File: config.mk
export PLATFORM = asap7
export DESIGN_NAME = tm_feedback_gen
export DESIGN_NICKNAME = d
export VERILOG_FILES = /design/src/rtl/tm_feedback_gen.sv
export SDC_FILE = /design/constraint.sdc
export NUM_CORES = 1
export LEC_CHECK = 0
export BUFFER_PORTS_ARGS = -buffer_cell BUFx2_ASAP7_75t_R
export CELL_PAD_IN_SITES_DETAIL_PLACEMENT = 0
export CELL_PAD_IN_SITES_GLOBAL_PLACEMENT = 2
export CORE_MARGIN = 0.5
export CORE_UTILIZATION = 40
export CORNER = TC
export DETAILED_ROUTE_END_ITERATION = 6
export GPL_ROUTABILITY_DRIVEN = 0
export PLACE_DENSITY_LB_ADDON = 0.25
export SLEW_MARGIN = 20
export SYNTH_ARGS = -nofsm -noshare
export SYNTH_HDL_FRONTEND = slang
export SYNTH_SLANG_ARGS = --single-unit
File: constraint.sdc
# times in ps, capacitances in fF
create_clock -name clk -period 1440 [get_ports clk]
set_input_delay 216 -clock clk [delete_from_list [all_inputs] [get_ports clk]]
set_output_delay 216 -clock clk [all_outputs]
set_load 1 [all_outputs]
File: src/rtl/tm_feedback_gen.sv
// tm_feedback_gen: per-clause Tsetlin feedback command generator with LFSR-driven selection
module tm_feedback_gen #(
  parameter int          NCLAUSE = 10,
  parameter int          T       = 5,
  parameter logic [15:0] SEED    = 16'hACE1,
  localparam int         IW      = $clog2(NCLAUSE)
) (
  input  logic               clk,
  input  logic               rst,
  input  logic               in_valid,
  output logic               in_ready,
  input  logic [NCLAUSE-1:0] pos_clause,
  input  logic [NCLAUSE-1:0] neg_clause,
  input  logic               label,
  output logic               fb_valid,
  input  logic               fb_ready,
  output logic [IW-1:0]      fb_index,
  output logic               fb_polarity,
  output logic [1:0]         fb_type,
  output logic               busy,
  output logic               done
);
  localparam int VW = $clog2(NCLAUSE + 1) + 2;
  localparam int SW = VW + 9;
  localparam logic [1:0] S_IDLE  = 2'd0;
  localparam logic [1:0] S_CALC  = 2'd1;
  localparam logic [1:0] S_ISSUE = 2'd2;
  localparam logic [1:0] S_DONE  = 2'd3;
  localparam logic signed [VW-1:0] TS = VW'(T);
  localparam logic [SW-1:0] T2 = SW'(2 * T);
  localparam logic [IW-1:0] LAST = IW'(NCLAUSE - 1);

  logic [1:0]         r_state;
  logic [NCLAUSE-1:0] r_pos, r_neg;
  logic               r_label;
  logic [VW-1:0]      r_num;
  logic [15:0]        r_lfsr;
  logic               r_fb_valid;
  logic [IW-1:0]      r_idx;
  logic               r_pol;
  logic [VW-1:0]        w_pcp, w_pcn, w_num;
  logic signed [VW-1:0] w_v, w_vc;
  logic                 w_sel, w_xfer, w_last;
  logic [15:0]          w_lfsr_next;

  // popcount of the latched clause vectors, each bit counted once
  always_comb begin
    w_pcp = '0;
    w_pcn = '0;
    for (int i = 0; i < NCLAUSE; i++) begin
      w_pcp = w_pcp + VW'(r_pos[i]);
      w_pcn = w_pcn + VW'(r_neg[i]);
    end
  end

  assign w_v  = $signed(w_pcp) - $signed(w_pcn);
  assign w_vc = w_v > TS ? TS : (w_v < -TS ? -TS : w_v);
  assign w_num = r_label ? TS - w_vc : TS + w_vc;

  assign w_sel       = (SW'(r_lfsr[7:0]) * T2) < (SW'(r_num) << 8);
  assign w_xfer      = r_fb_valid && fb_ready;
  assign w_last      = r_pol && r_idx == LAST;
  assign w_lfsr_next = (r_lfsr >> 1) ^ (r_lfsr[0] ? 16'hB400 : 16'h0000);

  assign in_ready    = r_state == S_IDLE;
  assign busy        = r_state != S_IDLE;
  assign done        = r_state == S_DONE;
  assign fb_valid    = r_fb_valid;
  assign fb_index    = r_idx;
  assign fb_polarity = r_pol;
  assign fb_type     = !r_fb_valid || !w_sel ? 2'b00 : (r_pol ^ r_label) ? 2'b01 : 2'b10;

  // job sequencing, clause cursor and LFSR; lfsr steps once per accepted command
  always_ff @(posedge clk) begin
    if (rst) begin
      r_state    <= S_IDLE;
      r_pos      <= '0;
      r_neg      <= '0;
      r_label    <= 1'b0;
      r_num      <= '0;
      r_lfsr     <= SEED;
      r_fb_valid <= 1'b0;
      r_idx      <= '0;
      r_pol      <= 1'b0;
    end else begin
      if (w_xfer) r_lfsr <= w_lfsr_next;
      case (r_state)
        S_IDLE: if (in_valid) begin
          r_pos   <= pos_clause;
          r_neg   <= neg_clause;
          r_label <= label;
          r_state <= S_CALC;
        end
        S_CALC: begin
          r_num      <= w_num;
          r_idx      <= '0;
          r_pol      <= 1'b0;
          r_fb_valid <= 1'b1;
          r_state    <= S_ISSUE;
        end
        S_ISSUE: if (w_xfer) begin
          r_idx <= r_idx == LAST ? '0 : r_idx + 1'b1;
          r_pol <= r_idx == LAST ? 1'b1 : r_pol;
          if (w_last) begin
            r_fb_valid <= 1'b0;
            r_pol      <= 1'b0;
            r_state    <= S_DONE;
          end
        end
        default: r_state <= S_IDLE;
      endcase
    end
  end
endmodule
Yosys cells after proc, flatten, opt, wreduce, memory -nomap -nowiden
Index checks and enable logic that the tools add are counted.

storage, ports and cells
  bits of input ports = 25
  register bits = 51
  word-level logic and storage cells = 78

cells by class
  bitwise logic cells = 2
  reductions and logical operators = 13
  add/sub/neg operators = 22
  muxes and demuxes = 20
  equal/unequal tests = 8
  $lt $le $gt $ge = 3
  multiply operators = 1

operators with widths
  cell                    count
  $add A6 B1 Y6           8
  $mux W6                 3
  $mux W16                1
  $xor A15 B16 Y16        1
  $lt A12 B14 Y1          1
  $add A5 B1 Y6           2
  $mul A8 B3 Y11 const B  1
  $add A4 B1 Y5           2
  $mux W2                 5
  $reduce_and A3 Y1       3
  $add A3 B1 Y4           2
  $mux W4                 2
  $pmux W4 S2             1
  $add A2 B1 Y3           2
  $add A4 B6 Y6 const A   1
  $gt A6 B4 Y1 const B    1
  $lt A6 B4 Y1 const B    1
  $ne A2 B2 Y1 const B    3
  $pmux W2 S3             1
  $sub A4 B6 Y6 const A   1
  $sub A6 B6 Y6           1
  $mux W1                 5
  $add A1 B1 Y2           2
  $add A4 B1 Y4 const B   1
  12 further kinds        18

Logic depth before layout (Yosys ltp)
Gate-level depths: netlist of the first run.

  depth after elaboration = 15
  gate-level depth with buffers = 17
  depth with buffers taken out = 16

Worst setup path after synthesis of the first run
Ideal clock, no wire load.

  kind = register to register
  start point = register r_neg[2]
  end point = register r_num[3]
  arrival time = 751.0 ps
  path slack = 668.9 ps
  clock period less this slack = 771.1 ps
  setup time = 20.0 ps
  cell stages (with the launch flop) = 15
  cells stage by stage = DFFHQNx1 INVx1 FAx1 FAx1 INVx1 FAx1 FAx1 FAx1 FAx1 XNOR2x1 OR3x1 AND3x1 OA31x2 OA211x2 OA31x2

on the way
  word-level cells in the longest chain between the ends = 14

RTL lines
  item                                                   RTL line  RTL
  from (decl)                                            34        logic [NCLAUSE-1:0] r_pos, r_neg;
  from (signal assigned)                                 90        r_neg <= neg_clause;
  $add A2 B1 Y3 *                                        52        w_pcn = w_pcn + VW'(r_neg[i]);
  $add A3 B1 Y4 *                                        52
  $add A4 B1 Y5 *                                        52
  $add A5 B1 Y6 *                                        52
  $add A6 B1 Y6 * (4 in series)                          52
  $sub A6 B6 Y6 *                                        56        assign w_v = $signed(w_pcp) - $signed(w_pcn);
  $lt A6 B4 Y1                                           57        assign w_vc = w_v > TS ? TS : (w_v < -TS ? -TS : w_v);
  $mux W6                                                57
  $mux W6 *                                              57
  $add A4 B6 Y6 / $sub A4 B6 Y6 (equally long branches)  58        assign w_num = r_label ? TS - w_vc : TS + w_vc;
  $mux W6 *                                              58
  to (signal assigned)                                   95        r_num <= w_num;
  to (decl)                                              36        logic [VW-1:0] r_num;

Mark *: on every way between the ends. The rest lies on a longest branch, timed or not.
A chain may end at the register's enable or synchronous reset.

Final worst setup path of the first run
  start point = register r_neg[0]
  end point = register r_num[3]

on the way
  word-level cells in the longest chain between the ends = 15

RTL lines
  item                                                   RTL line
  $add A1 B1 Y2 *                                        52
  $add A2 B1 Y3 *                                        52
  $add A3 B1 Y4 *                                        52
  $add A4 B1 Y5 *                                        52
  $add A5 B1 Y6 *                                        52
  $add A6 B1 Y6 * (4 in series)                          52
  $sub A6 B6 Y6 *                                        56
  $lt A6 B4 Y1                                           57
  $mux W6                                                57
  $mux W6 *                                              57
  $add A4 B6 Y6 / $sub A4 B6 Y6 (equally long branches)  58
  $mux W6 *                                              58

Marked as above.

==> impl_metrics.tcl, run 1 <==
set metrics [dict create \
    hold-path-cell-count 2 \
    clkLatencyLatePin_ps 59 \
    min-delay-path-class "flip-flop to flip-flop" \
    cp_cell_sequence "FAx1, INVx1, FAx1, INVx1, FAx1, FAx1, FAx1, FAx1, XNOR2x1, OR3x1, AND3x1, OA31x2, OA211x2, OA31x2" \
    synth_ff_type "DFFHQNx1" \
    place_hpwl_um 584.9 \
    grt_start_max_net_pins 37 \
    seq_area_frac_synth_pct 31.49 \
    syn_area_um2 45.37 \
    h-tree-depth 2 \
    reg2reg_to "r_num[3]$_SDFFE_PP0P_" \
    wl_m2_um 353 \
    max_clock_freq_ghz 1.099 \
    powerDensity_mw_per_mm2 5621 \
    synth_area_per_cell_um2 0.1275 \
    drv_cap 0 \
    path_common_cell "FAx1" \
    setup_viol 0 \
    wl_m4_um 52 \
    num_rows 39 \
    worst_slew_pin_slew_ps 209.0 \
    port_buffers 35 \
    synthAdderAreaFrac_pct 6.138 \
    min_from "r_num[0]$_SDFFE_PP0P_" \
    p_total_uw 278.6 \
    fin_nets 415 \
    crit_required_ps 1487 \
    synth_cell_types 32 \
    grt_remaining_overflow 0 \
    clockBufferDepth 2 \
    drc 0 \
    drt_first_pass_iters 4 \
    worst_setup_path_start_kind "flip-flop" \
    fin_crit_sh_pct 63.22 \
    grt_pass1_vias 2807 \
    ff2ff_path_depth 14 \
    numClockSinks 49 \
    ys_warn_count 1 \
    track_usage_pct 7.392 \
    holdWs_ps 65.88 \
    holdPathEnd "r_num[0]$_SDFFE_PP0P_" \
    wl_m3_um 363 \
    critPathMaxStageDelay_ps 141 \
    slew_viol_final 0 \
    crit_arrival_ps 958 \
    critPathBufInv 2 \
    status "complete, no violations" \
    synth-simple-area-share_pct 19.86 \
    dieHeight_um 11.65 \
    leakagePower_nw 40.01 \
    rsz0062_at_grt "false" \
    tns_ps 0 \
    cts_buffers 5 \
    cts-root-buf "BUFx2" \
    via_per_inst 6.675 \
    yosys_register_bits 49 \
    post-cts-setup-buffers 0 \
    fp.dieW_um 11.65 \
    synthArstFlopShare_pct 0 \
    endpoint_kind "flip-flop" \
    io_pins 36 \
    synth_compound_area_share_pct 29.11 \
    drt_iter0_drc 71 \
    crit_fanout 7 \
    dpl.cell_count 448 \
    via_count 3044 \
    worst_path_max_delay_cell "FAx1" \
    stdcell_count 456 \
    die_area_um2 135.7 \
    ctsResizeCount 0 \
    syn_to_final_growth_pct 9.222 \
    grt_pass1_wl_um 1314 \
    peakVddDrop_v 0.002933 \
    syn_nets 394 \
    r2r_slack_ps 530 \
    drive_above_1_share_pct 33.33 \
    diodes 0 \
    fin_crit_ps 910.3 \
    synth_xor_area_share_pct 6.105 \
    fill_cells 602 \
    hold_buffers 0 \
    synth_comb_area_leader "compound AO/OA/AOI/OAI gates" \
    start_util_pct 40.71 \
    syn_inst 356 \
    cts_tree "done" \
    r2r-start "r_neg[0]$_SDFFE_PP0P_" \
    hold_viol 0 \
    slew_headroom_pct 34.68 \
    skew_ps 5.913 \
    ant_nets 0 \
    crit_family "adder cells" \
    totalWireLength_um 780 \
    core_um2 111.5 \
    wire_per_inst_um 1.711 \
    path_class "flip-flop to flip-flop" \
    clk_pin_slew_ps 48 \
]
-- worst max-delay path by stage --
stage                               start                     to  depth (start not counted)
CTS                 r_neg[0]$_SDFFE_PP0P_  r_num[3]$_SDFFE_PP0P_                         14
detailed placement  r_neg[6]$_SDFFE_PP0P_  r_num[3]$_SDFFE_PP0P_                         14
global route        r_neg[6]$_SDFFE_PP0P_  r_num[3]$_SDFFE_PP0P_                         14
finish              r_neg[0]$_SDFFE_PP0P_  r_num[3]$_SDFFE_PP0P_                         14
global placement    r_neg[6]$_SDFFE_PP0P_  r_num[3]$_SDFFE_PP0P_                         14
floorplan           r_neg[2]$_SDFFE_PP0P_  r_num[3]$_SDFFE_PP0P_                         14
-- through the flow --
stage	area, µm²	util (%)	setup WS (ps)
6_report	49.56	44.47	529.7
2_1_floorplan	45.37	-	668.9
5_1_grt	49.56	44.47	476.9
4_1_cts	49.56	44.47	524.4
3_5_place_dp	48.60	43.60	526.0
3_3_place_gp	48.60	43.60	551.3
-- layout make-up --
class                   count  area (µm²)  share of cell area, %
multi-input cells         248       27.77                  56.05
flip-flops and latches     49       14.29                  28.83
repair buffers             36       2.639                  5.325
well taps                  78       2.274                  4.590
inverters                  37       1.618                  3.266
clock buffers               6      0.5686                  1.147
clock inverters             2      0.3937                 0.7944
-- tightest hold or removal path: stages, from the launching register on --
cell,delay (ps)
DFFHQNx1,59
AO21x1,18
AOI21x1,9
-- registers in the layout, indices dropped and copies added (netlist names) --
name and cells:
r_state 2, r_lfsr 16, fb_valid 1, r_neg 10
fb_polarity 1, fb_index 4, r_num 4, r_pos 10
r_label 1
-- routing by layer --
metal	vias to the layer above	global-route usage, %
M1	1240	-
M4	11	2.072
M3	130	13.84
M7	-	0
M6	2	0
M5	2	1.498
M2	1659	18.78
-- power breakdown --
part | switching (mW) | leakage, nW | internal, mW
combinational | 0.107 | 28.2 | 0.101
clock | 0.0141 | 0.867 | 0.00733
sequential | 0.00360 | 10.9 | 0.0448
total | 0.125 | 40.0 | 0.154
-- cells in the final DEF, fill, tap and decap left out, drive strengths merged --
| master | instances |
|---|---|
| AND2 | 19 |
| AND3 | 13 |
| AND4 | 4 |
| AO21 | 43 |
| AO211 | 1 |
| AO22 | 2 |
| AO221 | 2 |
| AO32 | 5 |
| AOI21 | 7 |
| AOI211 | 4 |
| AOI22 | 3 |
| BUF | 42 |
| CKINVDC | 1 |
| DFFHQN | 49 |
| FA | 13 |
| INV | 38 |
| MAJ | 1 |
| NAND2 | 42 |
| NAND3 | 1 |
| NOR2 | 6 |
| NOR3 | 1 |
| OA21 | 8 |
| OA211 | 33 |
| OA31 | 4 |
| OAI21 | 5 |
| OR2 | 2 |
| OR3 | 8 |
| OR4 | 4 |
| XNOR2 | 10 |
| XOR2 | 7 |
-- kinds of logic (layout without fill, tap and decap cells) --
group / count (synthesis) / in the layout
xor gates and xnor gates: 17 / 17
and+or+nand+nor: 100 / 100
AOI/OAI and AO/OA: 117 / 117
DFF: 49 / 49
buffers and inverters: 59 / 81
adders and majority gates: 14 / 14
-- cells in the mapped netlist, types with 8 or more instances --
library cell  count  area, µm²
DFFHQNx1         49      14.29
AO21x1           43      3.762
NAND2x1          42      3.674
INVx1            37      1.618
OA211x2          33      3.849
BUFx2            20      1.458
AND2x2           19      1.662
AND3x1           13      1.137
FAx1             13      2.654
OA21x2            8     0.8165
OR3x1             8     0.6998
Note: power is estimated with default switching activity, not from simulation.
==> inputs of run 2 (changes only) <==
Settings changed: ABC_AREA from default to 1, CORE_UTILIZATION 40 to 34.
Clock period 1440 ps to 825 ps, I/O delays scaled along.
==> run 2 against run 1 <==
  * Final cell count increased by 4.8%
  * Largest power group unchanged
  * Setup slack got worse by 460 ps
  * Utilization is 5.4 points lower
  * Synthesized area decreased by 3.9%
==> impl_metrics.tcl, run 2 <==
set metrics [dict create \
    status "complete, no violations" \
    synthArstFlopShare_pct 0 \
    seq_area_frac_synth_pct 32.75 \
    largest_register "r_lfsr" \
    cts_tree "done" \
    syn_inst 362 \
    core_um2 124.9 \
    crit_fanout 5 \
    yosys_register_bits 49 \
    synth_ff_type "DFFHQNx1" \
    max_clock_freq_ghz 1.330 \
    grt_pass1_wl_um 1195 \
    clockBufferDepth 2 \
    min-delay-path-class "flip-flop to flip-flop" \
    synth_area_per_cell_um2 0.1205 \
    path_common_cell "FAx1" \
    worst_setup_path_start_kind "flip-flop" \
    place_hpwl_um 543.2 \
    crit_required_ps 873 \
    final_cell_mix "63 x INVx1, 49 x DFFHQNx1, 40 x AO21x1" \
    totalWireLength_um 699 \
    via_per_inst 5.801 \
    drv_cap 0 \
    drt_iter0_drc 93 \
    die_area_um2 152.0 \
    port_buffers 35 \
    setup_viol 0 \
    fin_crit_sh_pct 91.15 \
    grt_remaining_overflow 0 \
    syn_area_um2 43.62 \
    rsz0062_at_grt "false" \
    fill_cells 665 \
    path_class "flip-flop to flip-flop" \
    drt_first_pass_iters 3 \
    hold_buffers 0 \
    endpoint_kind "flip-flop" \
    start_util_pct 34.92 \
    fin_nets 433 \
    cts-root-buf "BUFx4" \
    syn_nets 400 \
    tns_ps 0 \
    crit_arrival_ps 800 \
    holdWs_ps 49.67 \
    synthDominantCellAreaShare_pct 32.75 \
    slew_headroom_pct 26.70 \
    diodes 0 \
    netlist_top_cells_area "DFFHQNx1 33%, AO21x1 8.0%, INVx1 6.3%, FAx1 6.1%, NOR2x1 6.0%" \
    skew_ps 4.007 \
    largest_register_ffs 16 \
    fp.dieW_um 12.33 \
    drc 0 \
    critPathMaxStageDelay_ps 88 \
    worst_slew_pin_slew_ps 234.6 \
    yosys.area.top_type "DFFHQNx1" \
    worst_path_max_delay_cell "FAx1" \
    mostFrequentLayoutCell "INVx1" \
    wire_per_inst_um 1.462 \
    leakagePower_nw 39.84 \
    synth_cell_types 27 \
    powerDensity_mw_per_mm2 9051 \
    top_regs "r_lfsr x16, r_neg x10, r_pos x10" \
    grt_start_max_net_pins 38 \
    clk_pin_slew_ps 31 \
    h-tree-depth 2 \
    ant_nets 0 \
    num_rows 41 \
    cts_buffers 5 \
    post-synth-top-count-cell "INVx1" \
    grt_pass1_vias 2695 \
    fin_crit_ps 752.0 \
    dieHeight_um 12.33 \
    hold_viol 0 \
    yosys-top-cells-count "63 x INVx1, 49 x DFFHQNx1, 40 x AO21x1" \
    syn_to_final_growth_pct 12.00 \
    via_count 2773 \
    track_usage_pct 6.080 \
    slew_viol_final 0 \
    clkLatencyLatePin_ps 59 \
    numClockSinks 49 \
    io_pins 36 \
    peakVddDrop_v 0.005501 \
    ys_warn_count 1 \
    drive_above_1_share_pct 30.81 \
    cp_cell_sequence "FAx1, INVx1, FAx1, FAx1, FAx1, INVx1, FAx1, INVx1, NAND2x1, FAx1, INVx1, OAI21x1, AOI21x1, OAI21x1, NAND2x2, INVx1, OAI21x1, NAND2x1, AOI21x1" \
]
-- run 2: what timing repair did --
action / CTS / global route
setup endpoints to repair: 0 / 3
setup buffers: 0 / 2
gates resized for setup: 0 / 0
-- run 2: area by class of cell --
cell class              count  area (µm²)  area share, %
clock buffers               7      0.7873          1.611
clock inverters             1      0.1166         0.2387
inverters                  67       3.003          6.147
multi-input cells         234       25.46          52.10
flip-flops and latches     49       14.29          29.24
well taps                  82       2.391          4.894
repair buffers             38       2.814          5.759
-- run 2: where the power goes --
part	internal, mW	switching, mW	leakage, nW
logic	0.122	0.193	27.9
clock network	0.0182	0.0240	1.13
registers	0.0799	0.00525	10.9
total	0.220	0.222	39.8
-- run 2: per-layer routing --
metal  GRT usage (%)  wire length [µm]  up-vias
M1                 -                 -     1189
M2             15.83               335     1485
M3             10.63               305       75
M4             1.563                34       24
M5             2.098                23        0
M6                 0                 0        0
M7                 0                 0        -
-- run 2: per-stage QoR --
| step | util, % | cell area, µm² | setup slack (ps) | instances | power (mW) |
|---|---|---|---|---|---|
| 2_1_floorplan | - | 43.62 | 112.0 | 362 | 0.3679 |
| 5_1_grt | 39.11 | 48.86 | 20.04 | 478 | 0.4653 |
| 6_report | 39.11 | 48.86 | 73.04 | 478 | 0.4422 |
| 3_5_place_dp | 38.24 | 47.78 | 26.91 | 468 | 0.3909 |
| 4_1_cts | 38.97 | 48.68 | 27.95 | 476 | 0.4316 |
| 3_3_place_gp | 38.24 | 47.78 | 41.11 | 468 | 0.3919 |
-- run 2: worst max-delay path: cells and delay by family (launching register included) --
family / cells / cell delay [ps]
AND/OR/NAND/NOR: 3 / 55
AO/OA/AOI/OAI: 5 / 115
flip-flops: 1 / 67
adder cells (fa/ha/maj): 6 / 401
buffers and inverters: 5 / 101
-- run 2: final timing paths --
kind | start | to | slack [ps] | cells after the start
setup / recovery | r_neg[6]$_SDFFE_PP0P_ | r_num[3]$_SDFFE_PP0P_ | 73 | 19
hold / removal | r_lfsr[15]$_SDFFE_PP1P_ | r_lfsr[14]$_SDFFE_PP0P_ | 50 | 1
setup reg to reg | r_neg[6]$_SDFFE_PP0P_ | r_num[3]$_SDFFE_PP0P_ | 73 | 19
hold reg to reg | r_lfsr[15]$_SDFFE_PP1P_ | r_lfsr[14]$_SDFFE_PP0P_ | 50 | 1
-- run 2: logic make-up after synthesis --
logic type / synth area share (%)
xor+xnor: 4.813
fa+ha+maj: 6.384
simple gates: 20.82
buf+inv: 8.890
flops: 32.75
compound gates: 26.34
==> inputs of run 3 (changes only) <==
Settings changed: CORE_UTILIZATION 34 to 25, CTS_BUF_LIST from default to BUFx2_ASAP7_75t_R, SKIP_CTS_REPAIR_TIMING from default to 1.
==> run 3 against run 2 <==
  * Die area increased by 33%
  * Power down 3.7%
  * Non-clock buffer count increased by 1
  * Count of clock-buffer cells in the layout is 1 lower
  * Critical endpoint unchanged
  * Critical path type unchanged
  * Clock skew up 2.3 ps
  * Utilization fell by 10 points
  * First-iteration DRC count is 54% lower
  * Design area rose by 0.51%
  * Sequential share of layout area shrank 0.15 points
  * Global-route usage fell by 1.3 points
==> impl_metrics.tcl, run 3 (synthesis gave the netlist of run 2 again) <==
set metrics [dict create \
    status "complete, no violations" \
    fin_crit_ps 764.9 \
    utilization_pct 28.88 \
    clkLatencyLatePin_ps 59 \
    final_cell_mix "63 x INVx1, 49 x DFFHQNx1, 41 x BUFx2" \
    max_clock_freq_ghz 1.307 \
    io_pins 36 \
    hold-path-cell-count 1 \
    hold_viol 0 \
    endpoint_kind "flip-flop" \
    fill_cells 818 \
    die_area_um2 201.9 \
    drc 0 \
    ff2ff_path_depth 19 \
    combPwrFrac_pct 72.5 \
    h-tree-depth 2 \
    numClockSinks 49 \
    drv_cap 0 \
    dp_worst_setup_slack_ps 15.90 \
    grt_start_max_net_pins 44 \
    crit_required_ps 871 \
    port_buffers 35 \
    ant_nets 0 \
    grt_pass1_vias 2601 \
    fin_nets 434 \
    power.clock.fraction_pct 7.5 \
    power.internal_uw 204.3 \
    worst_setup_path_start_kind "flip-flop" \
    drt_iter0_drc 43 \
    dieHeight_um 14.21 \
    worst_slew_pin_slew_ps 159.1 \
    via_count 2786 \
    worst_slack_ps 60.14 \
    pwr-share-seq_pct 20.0 \
    mostFrequentLayoutCell "INVx1" \
    crit_family "adder cells" \
    cp_cell_sequence "FAx1, INVx1, FAx1, FAx1, FAx1, INVx1, FAx1, INVx1, NAND2x1, FAx1, INVx1, OAI21x1, AOI21x1, OAI21x1, NAND2x2, INVx1, OAI21x1, NAND2x1, AOI21x1" \
    totalWireLength_um 738 \
    path_common_cell "FAx1" \
    reg2reg_to "r_num[3]$_SDFFE_PP0P_" \
    min-delay-path-class "flip-flop to flip-flop" \
    cts_tree "done" \
    drive_above_1_share_pct 30.81 \
    grt_pass1_wl_um 1204 \
    syn_to_final_growth_pct 12.57 \
    core_um2 170.1 \
    drt_first_pass_iters 2 \
    worst_path_max_delay_cell "FAx1" \
    holdPathEnd "r_lfsr[11]$_SDFFE_PP1P_" \
    wire_per_inst_um 1.500 \
    tns_ps 0 \
    rsz0062_at_grt "false" \
    clk_pin_slew_ps 49 \
    r2r_slack_ps 60 \
    diodes 0 \
    skew_ps 6.338 \
    fp.dieW_um 14.21 \
    r2r-start "r_neg[6]$_SDFFE_PP0P_" \
    crit_fanout 5 \
    place_hpwl_um 568.8 \
    track_usage_pct 4.791 \
    peakVddDrop_v 0.002881 \
    cts_buffers 5 \
    start_util_pct 25.65 \
    fin_crit_sh_pct 92.71 \
    crit_arrival_ps 811 \
    powerDensity_mw_per_mm2 8677 \
    slew_viol_final 0 \
    power_switching_uw 221.7 \
    critPathBufInv 5 \
    min_from "r_lfsr[11]$_SDFFE_PP1P_" \
    grt_remaining_overflow 0 \
    via_per_inst 5.663 \
    top_regs "r_lfsr x16, r_neg x10, r_pos x10" \
    num_rows 48 \
    largest_register "r_lfsr" \
    critPathMaxStageDelay_ps 86 \
    switching_share_pct 52.04 \
    final_cell_area_um2 49.11 \
    largest_register_ffs 16 \
    slew_headroom_pct 50.29 \
    cts-root-buf "BUFx2" \
    postPlaceCellArea_um2 48.19 \
    clockBufferDepth 2 \
    path_class "flip-flop to flip-flop" \
    leakagePower_nw 39.56 \
    setup_viol 0 \
]
run 3: cell count changes in the layout (fill, tap and decap cells not counted):
cell	change
BUFx4	-5
BUFx3	-1
INVx5	+1
BUFx10	-1
INVx6	-1
BUFx6f	+2
BUFx2	+5
run 3: through the flow:
| step | hold WS (ps) | total power, mW | instances |
|---|---|---|---|
| after global routing | 52.99 | 0.4486 | 492 |
| final | 51.34 | 0.4261 | 492 |
| after floorplan | 51.38 | 0.3679 | 362 |
| after CTS | 52.09 | 0.4238 | 489 |
| after global placement | 53.07 | 0.3939 | 482 |
| after detailed placement | 52.76 | 0.3934 | 482 |
run 3: final cells by class:
cell class	count	area (µm²)	area share [%]
flip-flops and latches	49	14.29	29.10
clock buffers	6	0.4374	0.8907
multi-input cells	234	25.46	51.84
inverters	67	3.003	6.116
clock inverters	1	0.1021	0.2078
well taps	96	2.799	5.701
repair buffers	39	3.018	6.146
run 3: power groups by stage:
stage          sequential (mW)  clock (mW)  combinational (mW)
3_5_place_dp            0.0886           0               0.305
5_1_grt                 0.0857      0.0353               0.328
4_1_cts                 0.0853      0.0336               0.305
3_3_place_gp            0.0886           0               0.305
2_1_floorplan           0.0878           0               0.280
6_report                0.0852      0.0321               0.309
run 3: worst max path at each step:
| stage | startpoint | end | slack (ps) | depth (start not counted) |
|---|---|---|---|---|
| 3_3_place_gp | r_neg[6]$_SDFFE_PP0P_ | r_num[2]$_SDFFE_PP0P_ | 29 | 13 |
| 5_1_grt | r_neg[6]$_SDFFE_PP0P_ | r_num[3]$_SDFFE_PP0P_ | 15 | 17 |
| 6_report | r_neg[6]$_SDFFE_PP0P_ | r_num[3]$_SDFFE_PP0P_ | 60 | 19 |
| 3_5_place_dp | r_neg[6]$_SDFFE_PP0P_ | r_num[2]$_SDFFE_PP0P_ | 16 | 13 |
| 4_1_cts | r_neg[6]$_SDFFE_PP0P_ | r_num[2]$_SDFFE_PP0P_ | 8 | 13 |
| 2_1_floorplan | r_neg[6]$_SDFFE_PP0P_ | r_num[2]$_SDFFE_PP0P_ | 112 | 15 |
run 3: routing by layer:
layer	wire length [µm]	vias to the layer above	GRT usage (%)
M4	31	18	1.325
M1	-	1190	-
M7	0	-	0
M5	15	0	1.378
M6	0	0	0
M2	368	1503	12.14
M3	323	75	8.582
